`src/rtl/mem_access_ctrl.sv`:
```
// Load/store initiator: turns CPU byte/half/word requests into word accesses on a
// combinational-read RAM, using read-modify-write for sub-word stores. Optional macro: MEM_BOUNDS_CHECK_EN.
module mem_access_ctrl #(
  parameter int                  DATA_WIDTH = 32,
  parameter logic [DATA_WIDTH-1:0] BASE_ADDR  = 32'h10010000,
  parameter int                  DEPTH      = 64
) (
  input  logic                  clk,
  input  logic                  rst_n,
  input  logic                  req_valid,
  output logic                  req_ready,
  input  logic                  req_we,
  input  logic [1:0]            req_size,
  input  logic                  req_unsigned,
  input  logic [DATA_WIDTH-1:0] req_addr,
  input  logic [DATA_WIDTH-1:0] req_wdata,
  output logic                  rsp_valid,
  output logic [DATA_WIDTH-1:0] rsp_rdata,
  output logic                  rsp_err,
  output logic [DATA_WIDTH-1:0] mem_addr,
  output logic [DATA_WIDTH-1:0] mem_wdata,
  output logic                  mem_we,
  input  logic [DATA_WIDTH-1:0] mem_q
);

  typedef enum logic [1:0] {IDLE, RD, WR, RESP} state_t;

  localparam logic [1:0] SIZE_BYTE = 2'b00;
  localparam logic [1:0] SIZE_HALF = 2'b01;
  localparam logic [1:0] SIZE_WORD = 2'b10;
  localparam logic [DATA_WIDTH-1:0] BYTE_MASK = 'hFF;
  localparam logic [DATA_WIDTH-1:0] HALF_MASK = 'hFFFF;

  state_t                state_reg, state_next;
  logic                  we_reg, we_next;
  logic [1:0]            size_reg, size_next;
  logic                  uns_reg, uns_next;
  logic [1:0]            lane_reg, lane_next;
  logic [DATA_WIDTH-1:0] wdata_reg, wdata_next;
  logic [DATA_WIDTH-1:0] mem_addr_reg, mem_addr_next;
  logic [DATA_WIDTH-1:0] mem_wdata_reg, mem_wdata_next;
  logic                  rsp_valid_reg, rsp_valid_next;
  logic [DATA_WIDTH-1:0] rsp_rdata_reg, rsp_rdata_next;
  logic                  rsp_err_reg, rsp_err_next;

  logic                  req_err;
  logic                  out_of_range;
  logic [4:0]            shamt;
  logic [DATA_WIDTH-1:0] lane_mask;
  logic [DATA_WIDTH-1:0] shifted_q;
  logic [DATA_WIDTH-1:0] load_data;
  logic [DATA_WIDTH-1:0] merged_data;

`ifdef MEM_BOUNDS_CHECK_EN
  localparam logic [DATA_WIDTH-1:0] LIMIT_ADDR = BASE_ADDR + DATA_WIDTH'(4 * DEPTH);
  assign out_of_range = (req_addr < BASE_ADDR) || (req_addr >= LIMIT_ADDR);
`else
  // Out-of-range addresses go straight to the RAM and wrap there.
  assign out_of_range = 1'b0;
`endif

  assign req_err = (req_size == 2'b11)
                || ((req_size == SIZE_HALF) && req_addr[0])
                || ((req_size == SIZE_WORD) && (req_addr[1:0] != 2'b00))
                || out_of_range;

  // Lane position in bits: byte k at 8k, half at 0 or 16.
  assign shamt     = (size_reg == SIZE_BYTE) ? {lane_reg, 3'b000} : {lane_reg[1], 4'b0000};
  assign lane_mask = (size_reg == SIZE_BYTE) ? (BYTE_MASK << shamt) : (HALF_MASK << shamt);
  assign shifted_q = mem_q >> shamt;

  always_comb begin
    load_data = mem_q;
    if (size_reg == SIZE_BYTE)
      load_data = {{(DATA_WIDTH-8){shifted_q[7] & ~uns_reg}}, shifted_q[7:0]};
    else if (size_reg == SIZE_HALF)
      load_data = {{(DATA_WIDTH-16){shifted_q[15] & ~uns_reg}}, shifted_q[15:0]};
  end

  assign merged_data = (mem_q & ~lane_mask) | ((wdata_reg << shamt) & lane_mask);

  always_ff @(posedge clk) begin
    if (!rst_n) begin
      state_reg     <= IDLE;
      we_reg        <= 1'b0;
      size_reg      <= SIZE_BYTE;
      uns_reg       <= 1'b0;
      lane_reg      <= 2'b00;
      wdata_reg     <= '0;
      mem_addr_reg  <= BASE_ADDR;
      mem_wdata_reg <= '0;
      rsp_valid_reg <= 1'b0;
      rsp_rdata_reg <= '0;
      rsp_err_reg   <= 1'b0;
    end else begin
      state_reg     <= state_next;
      we_reg        <= we_next;
      size_reg      <= size_next;
      uns_reg       <= uns_next;
      lane_reg      <= lane_next;
      wdata_reg     <= wdata_next;
      mem_addr_reg  <= mem_addr_next;
      mem_wdata_reg <= mem_wdata_next;
      rsp_valid_reg <= rsp_valid_next;
      rsp_rdata_reg <= rsp_rdata_next;
      rsp_err_reg   <= rsp_err_next;
    end
  end

  always_comb begin
    state_next     = state_reg;
    we_next        = we_reg;
    size_next      = size_reg;
    uns_next       = uns_reg;
    lane_next      = lane_reg;
    wdata_next     = wdata_reg;
    mem_addr_next  = mem_addr_reg;
    mem_wdata_next = mem_wdata_reg;
    rsp_valid_next = 1'b0;
    rsp_rdata_next = '0;
    rsp_err_next   = 1'b0;

    case (state_reg)
      IDLE: begin
        if (req_valid) begin
          we_next       = req_we;
          size_next     = req_size;
          uns_next      = req_unsigned;
          lane_next     = req_addr[1:0];
          wdata_next    = req_wdata;
          mem_addr_next = {req_addr[DATA_WIDTH-1:2], 2'b00};
          if (req_err) begin
            rsp_valid_next = 1'b1;
            rsp_err_next   = 1'b1;
            state_next     = RESP;
          end else if (req_we && (req_size == SIZE_WORD)) begin
            mem_wdata_next = req_wdata;
            state_next     = WR;
          end else begin
            state_next = RD;
          end
        end
      end
      RD: begin
        if (we_reg) begin
          mem_wdata_next = merged_data;
          state_next     = WR;
        end else begin
          rsp_valid_next = 1'b1;
          rsp_rdata_next = load_data;
          state_next     = RESP;
        end
      end
      WR: begin
        rsp_valid_next = 1'b1;
        state_next     = RESP;
      end
      RESP: begin
        mem_addr_next = BASE_ADDR;
        state_next    = IDLE;
      end
      default: state_next = IDLE;
    endcase
  end

  // Handshake and write strobe are gated so reset takes effect within the cycle.
  assign req_ready = rst_n && (state_reg == IDLE);
  assign mem_we    = rst_n && (state_reg == WR);
  assign mem_addr  = mem_addr_reg;
  assign mem_wdata = mem_wdata_reg;
  assign rsp_valid = rsp_valid_reg;
  assign rsp_rdata = rsp_rdata_reg;
  assign rsp_err   = rsp_err_reg;

endmodule

```
`config.mk`:
```
export PLATFORM = asap7
export DESIGN_NAME = mem_access_ctrl
export DESIGN_NICKNAME = d
export VERILOG_FILES = /design/src/rtl/mem_access_ctrl.sv
export SDC_FILE = /design/constraint.sdc
export NUM_CORES = 1
export LEC_CHECK = 0
export ABC_AREA = 1
export BUFFER_PORTS_ARGS = -buffer_cell BUFx2_ASAP7_75t_R
export CORE_MARGIN = 1
export CORE_UTILIZATION = 50
export CORNER = WC
export CTS_BUF_LIST = BUFx16f_ASAP7_75t_R
export DETAILED_ROUTE_END_ITERATION = 16
export PLACE_DENSITY = 0.84
export SETUP_SLACK_MARGIN = 5.0
export SLEW_MARGIN = 15
export SYNTH_ARGS = -nofsm -noshare
export SYNTH_HDL_FRONTEND = slang
export SYNTH_SLANG_ARGS = --single-unit
```
`constraint.sdc`:
```
# times in ps, capacitances in fF
create_clock -name clk -period 342 [get_ports clk]
set_input_delay 68.4 -clock clk [delete_from_list [all_inputs] [get_ports clk]]
set_output_delay 68.4 -clock clk [all_outputs]
set_load 10 [all_outputs]
```
After elaboration in Yosys (flattened, before gate mapping)
Index checks and enable logic that the tools add are counted.
{"block": "totals", "input_bits": 103, "register_bits": 138, "word_cells": 72, "out_inout_bits": 100}
{"block": "op_classes", "reduce_logical": 17, "eq_ne": 11, "muxes": 20, "n_shift": 4, "n_bitwise": 9}
{"operator": "$mux 32", "n": 8}
{"operator": "$pmux 32 s2", "n": 2}
{"operator": "$and 32x32->32", "n": 2}
{"operator": "$not 32->32", "n": 1}
{"operator": "$or 32x32->32", "n": 1}
{"operator": "$shl 16x5->32 const A", "n": 1}
{"operator": "$shl 32x5->32", "n": 1}
{"operator": "$shl 8x5->32 const A", "n": 1}
{"operator": "$shr 32x5->16", "n": 1}
{"operator": "$eq 2x2->1 const B", "n": 4}
{"operator": "$ne 2x2->1 const B", "n": 4}
{"operator": "$pmux 2 s4", "n": 1}
{"operator": "$eq 2x1->1 const B", "n": 3}
{"operator": "$mux 2", "n": 3}
{"operator": "$reduce_and 2->1", "n": 3}
{"operator": "$reduce_bool 2->1", "n": 3}
{"operator": "$logic_and 1x1->1", "n": 5}
{"operator": "$reduce_and 5->1", "n": 1}
{"operator": "$logic_not 2->1", "n": 2}
{"operator": "$mux 1", "n": 4}
{"operator": "$mux 4", "n": 1}
{"operator": "$not 1->1", "n": 3}
{"operator": "$pmux 1 s3", "n": 1}
{"operator": "$reduce_or 3->1", "n": 1}
{"operator": "other kinds (2)", "n": 4}

Depth between registers and ports, before layout
Gate-level depths: netlist of the first run.
{"block": "depth", "ltp_word": 9, "mapped_depth": 9, "depth_no_buf": 7}

Worst setup path before layout of the first run
No wires, ideal clock.
{"block": "synth_path", "kind": "register -> register", "start": "register state_reg[0]", "end": "register lane_reg[1]", "arrival_ps": 364.2, "synth_period_minus_slack_ps": 391.7, "setup_slack_ps": -49.7, "stages_incl_launch_ff": 7, "n_path_buf": 4, "path_cell_list": "DFFHQNx1 -> AND3x1 -> BUFx2 -> BUFx2 -> BUFx2 -> OA211x2 -> BUFx2"}
{"block": "synth_between", "elab_chain_len": 2}
{"item": "start: declaration", "line": "34", "source": "state_t state_reg, state_next;"}
{"item": "start signal: assignment", "line": "96", "source": "state_reg <= state_next;"}
{"item": "$logic_not 2->1", "line": "123", "source": "case (state_reg)"}
{"item": "$reduce_and 2->1 (no line)"}
{"item": "end signal: assignment", "line": "100", "source": "lane_reg <= lane_next;"}
{"item": "end: declaration", "line": "38", "source": "logic [1:0] lane_reg, lane_next;"}
Every way passes these cells.
A chain may end at the register's enable or synchronous reset.

Final worst setup path of the first run
{"block": "layout_path", "start": "register state_reg[1]", "end": "output mem_we"}
{"block": "layout_between", "elab_chain_len": 2}
{"item": "$eq 2x2->1", "line": "168", "source": "assign mem_we = rst_n && (state_reg == WR);"}
{"item": "$logic_and 1x1->1", "line": "168"}
{"item": "end: declaration", "line": "22", "source": "output logic mem_we,"}
Every way passes these cells.

==> impl_metrics.tcl, run 1 <==
set metrics [dict create \
    status "finished, violations left" \
    failed_checks "negative setup slack" \
    setup_viol 109 \
    routed_wl_mm 2.585 \
    grt.total_usage_pct 11.45 \
    cp.arrival_ps 311 \
    cts_buffers 17 \
    critPathCaptureType "output port" \
    fp.dieW_um 16.52 \
    period_share_pct 111.1 \
    drt_pass1_iterations 4 \
    start_util_pct 50.87 \
    ant_nets 0 \
    cts_sinks 120 \
    setup_slack_ps -37.84 \
    cts_hold_buffers 0 \
    gr-total-overflow 0 \
    p_leak_nw 1807 \
    synth_area_leaders "DFFHQNx1, OAI21x1, AOI21x1" \
    seq_area_frac_synth_pct 33.21 \
    synthArstFlopShare_pct 0 \
    diodes 0 \
    hold_class "in2reg" \
    synth_top_area_share_pct 33.21 \
    rows 53 \
    clockBufferDepth 2 \
    drt_iter0_drc 140 \
    synth_flop_cell "DFFHQNx1" \
    grt_pass1_vias 7809 \
    nFillCells 988 \
    dp_cells 1197 \
    core-area_um2 207.1 \
    drcViolationCount 0 \
    die_h_um 16.52 \
    routed_via_density 6.746 \
    rsz0062_at_grt "true" \
    maxSlewHeadroom_pct 47.84 \
    netlist_area_um2 105.4 \
    insertion_delay_ps 82 \
    cp-start-kind "flop" \
    cts_root_buf "BUFx16f" \
    p_per_area_nw_per_um2 11030 \
    synth_cells 898 \
    finalNonFillerCells 1253 \
    nets 1237 \
    drive_gt1_share_pct 37.31 \
    final_util_pct 66.28 \
    clock.fmax_ghz 2.633 \
    port_buffers 200 \
    globalplace.congestion 0.5818 \
    netlist.top_cell.by_area "DFFHQNx1" \
    yosysWarnings 1 \
    drv_slew 0 \
    grt_max_degree 37 \
    syn-mean-instance-area_um2 0.1173 \
    routedWlPerCell_um 2.063 \
    cts_htree_levels 4 \
    ir_drop_v 0.005080 \
    hpwlAfterDp_mm 1.946 \
    grt_pass1_wl_mm 3.902 \
    finalClockSkew_ps 6.412 \
    cts_tree "built" \
    hold_violations 0 \
    clkSlewWorstSetupHoldPaths_ps 18 \
    ys_ff_latch 120 \
    worstSetupPathType "reg2out" \
    tightestPinTransition_ps 166.9 \
    yosys.cell_types.count 30 \
    fin_crit_ps 379.8 \
    required_ps 274 \
    cap_violations 0 \
    die-area_um2 272.7 \
    io_pins 203 \
    vias 8453 \
    areaGrowthSynthToFinish_pct 30.29 \
    path_max_fanout 3 \
]
-- worst max-delay path: stages (launching register included) --
cell	delay [ps]
DFFHQNx1	85
INVx1	31
BUFx3	33
AND3x1	40
BUFx6f	38
-- cell families (layout without fill, tap and decap cells) --
| logic type | Yosys count | count (layout) | share of synthesized area (%) |
|---|---|---|---|
| AO/OA/AOI/OAI | 319 | 319 | 34.90 |
| buffers and inverters | 249 | 495 | 13.71 |
| flip-flops | 120 | 120 | 33.21 |
| other | 1 | 2 | 0.04152 |
| AND/OR/NAND/NOR | 209 | 211 | 18.13 |
-- power breakdown --
part           switching (W)  internal, W  total (W)
sequential         0.0000144     0.000393   0.000408
clock               0.000171     0.000339   0.000511
combinational       0.000380     0.000214   0.000595
total               0.000565     0.000947    0.00151
-- cells in the final DEF, fill, tap and decap left out, drive strengths merged, types with 6 or more instances in the layout --
cell type | netlist | final
NOR2 | 118 | 118
AOI22 | 28 | 28
AND2 | 37 | 37
BUF | 85 | 320
DFFHQN | 120 | 120
AOI21 | 92 | 92
AO21 | 55 | 55
INV | 164 | 175
AOI211 | 6 | 6
OA211 | 22 | 22
OAI21 | 110 | 110
NAND2 | 44 | 46
-- layer usage --
metal	vias to the layer above	wire length, µm	global-route usage [%]
M4	120	379	6.068
M2	4395	828	23.62
M5	0	127	3.692
M1	3315	-	-
M6	0	0	0
M3	623	1250	22.71
M7	-	0	0
-- area by class of cell --
class | instances | area, µm² | area share [%]
well taps | 106 | 3.091 | 2.252
repair buffers | 299 | 26.86 | 19.56
multi-input cells | 530 | 57.14 | 41.62
clock buffers | 21 | 6.736 | 4.907
flip-flops and latches | 120 | 34.99 | 25.49
inverters | 164 | 7.436 | 5.417
tie cells | 2 | 0.08748 | 0.06373
clock inverters | 11 | 0.9331 | 0.6798
-- cell usage after synthesis (2+ instances only) --
library cell	count
AND2x2	36
OA211x2	22
AOI22x1	28
NOR3x1	3
OA21x2	4
AO221x1	2
NOR2x2	2
BUFx2	59
BUFx3	18
NAND2x1	38
NOR2x1	116
INVx3	3
INVx1	158
AOI21x1	92
BUFx6f	4
NAND2x2	6
OR3x1	2
AND3x1	4
AOI211x1	6
OAI21x1	110
DFFHQNx1	120
BUFx4f	3
AO21x1	55
-- through the flow --
step           area, µm²  setup slack, ps  hold WS, ps  total power (W)  setup TNS [ps]
5_1_grt            137.3           -46.97        16.35         0.001550           -3058
2_1_floorplan      106.8           -34.44        76.42        0.0008681           -1789
3_3_place_gp       124.3           -32.57        97.64        0.0009599           -2016
6_report           137.3           -37.84        16.74         0.001514           -1892
3_5_place_dp       124.3           -39.67        97.80        0.0009651           -2555
4_1_cts            134.7           -36.75        15.25         0.001493           -2184
-- what timing repair did --
item	CTS	global route
pin swaps	26	27
resized for setup	41	32
endpoints found under the setup margin	113	114
cloned	6	6
setup buffers	6	6
-- final timing paths --
check                           cells past startpoint                       from                          to  slack, ps
worst max-delay path                                4  state_reg[1]$_SDFFE_PN0P_                      mem_we        -38
worst min-delay path                                3               req_addr[27]   mem_addr[27]$_SDFFE_PN0P_         17
worst max register to register                      8  state_reg[1]$_SDFFE_PN0P_  mem_wdata[25]$_SDFFE_PN0P_        -36
worst min register to register                      3  mem_addr[12]$_SDFFE_PN0P_   mem_addr[12]$_SDFFE_PN0P_         99
Note: power is estimated with default switching activity, not from simulation.
==> inputs of run 2 (changes only) <==
Settings changed: CELL_PAD_IN_SITES_DETAIL_PLACEMENT set to 1, CELL_PAD_IN_SITES_GLOBAL_PLACEMENT set to 1, CORE_UTILIZATION 50 to 38, SKIP_CTS_REPAIR_TIMING set to 1.
==> impl_metrics.tcl, run 2 (synthesis gave the netlist of run 1 again) <==
set metrics [dict create \
    grt_max_degree 38 \
    cp_slowest_cell "DFFHQNx2" \
    p_sw_share_pct 38.90 \
    vias 8569 \
    worstSetupPathType "reg2out" \
    cp-start-kind "flop" \
    core-area_um2 273.0 \
    setup_slack_ps -50.98 \
    hold_start "req_addr[21]" \
    status "finished, violations left" \
    hold_violations 0 \
    setup_tns_ps -2845 \
    cp.arrival_ps 325 \
    grt_pass1_wl_mm 4.292 \
    mostFrequentLayoutCells "BUFx2, INVx1, DFFHQNx1, NOR2x1, OAI21x1" \
    hold_class "in2reg" \
    clkSlewWorstSetupHoldPaths_ps 21 \
    p_leak_nw 1765 \
    rr_startpoint "state_reg[1]$_SDFFE_PN0P_" \
    pwr-share-comb_pct 39.9 \
    ant_nets 0 \
    required_ps 274 \
    pwr-share-seq_pct 27.7 \
    cap_violations 0 \
    fp.dieW_um 18.65 \
    start_util_pct 38.59 \
    nets 1237 \
    ir_drop_v 0.005971 \
    pwr-share-clk_pct 32.4 \
    drt_iter0_drc 191 \
    min_path_cells 3 \
    areaGrowthSynthToFinish_pct 30.03 \
    clock.fmax_ghz 2.545 \
    cts_tree "built" \
    worst_path_largest_cell_delay_ps 103 \
    insertion_delay_ps 84 \
    fin_crit_ps 393.0 \
    period_share_pct 114.9 \
    cts_sinks 120 \
    final_common_cell "BUFx2" \
    critPathLaunch "state_reg[1]$_SDFFE_PN0P_" \
    globalplace.congestion 0.5669 \
    p_switching_w 0.0005749 \
    port_buffers 200 \
    nFillCells 1900 \
    r2r_setup_slack_ps -46 \
    critPathCaptureType "output port" \
    grt_pass1_vias 8205 \
    rr_endpoint "mem_wdata[1]$_SDFFE_PN0P_" \
    drive_gt1_share_pct 37.05 \
    path_max_fanout 3 \
    die-area_um2 347.8 \
    drcViolationCount 0 \
    crit_buf_inv 3 \
    p_per_area_nw_per_um2 10790 \
    rows 61 \
    cts_buffers 17 \
    intPower_w 0.0009014 \
    holdPathEnd "mem_addr[21]$_SDFFE_PN0P_" \
    hold_ws_ps 11.98 \
    crit_path_cell_trace "INVx2 -> BUFx3 -> AND3x1 -> BUFx6f" \
    cts_root_buf "BUFx16f" \
    routed_wl_mm 2.923 \
    setup_viol 103 \
    rsz0062_at_grt "true" \
    routed_via_density 6.753 \
    io_pins 203 \
    grt.total_usage_pct 9.873 \
    cts_htree_levels 4 \
    gr-total-overflow 0 \
    hpwlAfterDp_mm 2.221 \
    tightestPinTransition_ps 153.4 \
    cp_top_family "flip-flops" \
    routedWlPerCell_um 2.303 \
    failed_checks "negative setup slack" \
    finalClockSkew_ps 8.903 \
    r2r_cells 7 \
    die_h_um 18.65 \
    maxSlewHeadroom_pct 52.06 \
    drv_slew 0 \
    clockBufferDepth 2 \
    diodes 0 \
    drt_pass1_iterations 4 \
]
## run 2: changes by cell type in the layout (fill, tap and decap cells not counted), moves of 3 or more
cell,previous run,this run
NOR2x1,105,110
BUFx2,230,242
BUFx16f,21,18
BUFx5,0,3
BUFx4f,5,2
CKINVDCx5p33,0,5
BUFx6f,38,35
INVx3,6,2
BUFx3,16,11
INVx2,5,9
NOR2x2,13,8
## run 2: worst max path at each step
| stage | endpoint | slack, ps | cells past startpoint |
|---|---|---|---|
| finish | mem_we | -51 | 4 |
| global route | mem_we | -59 | 4 |
| CTS | mem_we | -88 | 4 |
| detailed placement | rsp_rdata[6]$_SDFF_PP0_ | -35 | 6 |
| global placement | rsp_rdata[5]$_SDFF_PP0_ | -25 | 6 |
| floorplan | rsp_rdata[21]$_SDFF_PP0_ | -34 | 8 |
## run 2: worst register-to-register path, stage by stage, from the launching register on
cell	delay [ps]
DFFHQNx2	103
BUFx2	41
AND3x2	33
AO21x1	43
NAND2x2	40
BUFx6f	50
NOR2x1	33
NOR2x1	20
## run 2: cell type report
cell class,instances,area [µm²],share of cell area [%]
multi-input cells,528,56.42,41.19
flip-flops and latches,120,35.01,25.55
repair buffers,301,26.33,19.22
inverters,164,7.450,5.438
clock buffers,18,5.774,4.215
well taps,122,3.558,2.597
clock inverters,14,2.362,1.724
tie cells,2,0.08748,0.06386
## run 2: metrics by stage
step / util, % / instances / setup WS [ps] / area [µm²] / power (W)
finish: 50.17 / 1269 / -50.98 / 137.0 / 0.001478
global route: 50.17 / 1269 / -58.88 / 137.0 / 0.001520
CTS: 48.52 / 1246 / -88.36 / 132.5 / 0.001443
detailed placement: 45.54 / 1214 / -35.32 / 124.4 / 0.0009668
global placement: 45.54 / 1214 / -24.84 / 124.4 / 0.0009608
floorplan: - / 899 / -34.44 / 106.8 / 0.0008681
## run 2: power groups by stage
stage | Combinational, W | Clock [W] | Sequential, W
6_report | 0.000590 | 0.000479 | 0.000409
5_1_grt | 0.000614 | 0.000496 | 0.000410
4_1_cts | 0.000552 | 0.000482 | 0.000409
3_5_place_dp | 0.000549 | 0 | 0.000418
3_3_place_gp | 0.000544 | 0 | 0.000417
2_1_floorplan | 0.000453 | 0 | 0.000415
## run 2: routing by layer
layer / vias up / global-route usage [%] / share of wire, % / routed length, µm
M3: 503 / 19.73 / 49 / 1419
M7: - / 0 / 0 / 0
M5: 0 / 2.604 / 3.3 / 95
M2: 4639 / 21.25 / 36 / 1056
M1: 3314 / - / - / -
M4: 113 / 4.723 / 12 / 352
M6: 0 / 0 / 0 / 0
==> inputs of run 3 (changes only) <==
==> constraint.sdc (replaced) <==
# times in ps, capacitances in fF
create_clock -name clk -period 342 [get_ports clk]
set_input_delay 68.4 -clock clk [delete_from_list [all_inputs] [get_ports clk]]
set_output_delay 68.4 -clock clk [all_outputs]
set_load 5 [all_outputs]
==> impl_metrics.tcl, run 3 (synthesis gave the netlist of run 1 again) <==
set metrics [dict create \
    status "finished, violations left" \
    failed_checks "negative setup slack" \
    areaGrowthSynthToFinish_pct 34.75 \
    clock.fmax_ghz 2.559 \
    finalClockSkew_ps 8.194 \
    dp_cells 1209 \
    cts_sinks 120 \
    worstSetupPathType "reg2out" \
    clockBufferDepth 2 \
    fp.dieW_um 18.65 \
    drt_pass1_iterations 4 \
    mostFrequentLayoutCells "BUFx2, INVx1, DFFHQNx1, OAI21x1, NOR2x1" \
    vias 8733 \
    cts_buffers 17 \
    routedWlPerCell_um 2.419 \
    drt_iter0_drc 81 \
    clkSlewWorstSetupHoldPaths_ps 19 \
    drv_slew 0 \
    cts_root_buf "BUFx16f" \
    drive_gt1_share_pct 38.53 \
    cap_violations 0 \
    grt_pass1_wl_mm 4.227 \
    start_util_pct 38.59 \
    nets 1258 \
    die_h_um 18.65 \
    critPathCaptureType "output port" \
    path_max_fanout 5 \
    grt.total_usage_pct 9.756 \
    final_common_cell "BUFx2" \
    finalNonFillerCells 1290 \
    rows 61 \
    routed_wl_mm 3.120 \
    maxSlewHeadroom_pct 46.09 \
    core-area_um2 273.0 \
    hold_class "in2reg" \
    setup_slack_ps -48.78 \
    ir_drop_v 0.005920 \
    diodes 0 \
    hold_violations 0 \
    grt_max_degree 37 \
    setup_viol 80 \
    cts_tree "built" \
    die-area_um2 347.8 \
    required_ps 274 \
    cp-start-kind "flop" \
    globalplace.congestion 0.5580 \
    insertion_delay_ps 84 \
    cts_htree_levels 4 \
    gr-total-overflow 0 \
    p_leak_nw 1900 \
    tightestPinTransition_ps 172.5 \
    cp.arrival_ps 322 \
    p_total_w 0.001521 \
    hpwlAfterDp_mm 2.179 \
    drcViolationCount 0 \
    port_buffers 200 \
    routed_via_density 6.770 \
    ant_nets 0 \
    grt_pass1_vias 8206 \
    io_pins 203 \
    hold_ws_ps 15.23 \
    setup_tns_ps -2346 \
    p_per_area_nw_per_um2 10720 \
    rsz0062_at_grt "true" \
    fin_crit_ps 390.8 \
    period_share_pct 114.3 \
]
==> run 3: cell types whose count changed in the layout (fill, tap and decap cells not counted), moves of 5 or more <==
cell,delta
BUFx3,+12
BUFx6f,+10
BUFx2,-6
NOR2x1,-5
NOR2x2,+5
BUFx12f,+6
CKINVDCx5p33,-5
==> run 3: metal layers <==
layer | track usage [%] | wire length, µm | vias up
M7 | 0 | 0 | -
M6 | 0 | 0 | 0
M5 | 3.523 | 123 | 0
M4 | 4.666 | 375 | 119
M3 | 19.11 | 1540 | 544
M2 | 20.61 | 1080 | 4713
M1 | - | - | 3357
==> run 3: worst paths after layout <==
kind | start | endpoint | slack [ps] | cells after the start
setup / recovery | state_reg[1]$_SDFFE_PN0P_ | mem_we | -49 | 4
hold / removal | req_addr[17] | mem_addr[17]$_SDFFE_PN0P_ | 15 | 3
setup reg to reg | state_reg[0]$_SDFFE_PN0P_ | mem_wdata[22]$_SDFFE_PN0P_ | -46 | 9
hold reg to reg | mem_addr[13]$_SDFFE_PN0P_ | mem_addr[13]$_SDFFE_PN0P_ | 99 | 3
==> run 3: worst max-delay path: stages (launching register included) <==
cell and delay, ps:
DFFHQNx2 109, INVx2 25, BUFx3 30, AND3x1 35, BUFx3 37
==> run 3: final cells by class <==
class | count | area, µm²
multi-input combinational | 529 | 56.85
tie | 2 | 0.08748
fill | 1874 | 131.1
clock inverter | 11 | 2.318
sequential | 120 | 35.01
inverter | 164 | 7.611
timing repair inverter | 2 | 0.1750
tap | 122 | 3.558
clock buffer | 21 | 6.736
timing repair buffer | 319 | 29.63
==> run 3: through the flow <==
stage	utilization, %	area, µm²	setup WS (ps)
global route	51.99	142.0	-62.35
global placement	45.45	124.1	-26.38
CTS	48.77	133.2	-85.27
detailed placement	45.45	124.1	-41.48
finish	51.99	142.0	-48.78
floorplan	-	106.8	-34.44
==> run 3: where the power goes <==
part,internal (W),total [W],switching (W)
combinational,0.000233,0.000571,0.000337
clock,0.000348,0.000542,0.000194
sequential,0.000393,0.000408,0.0000152
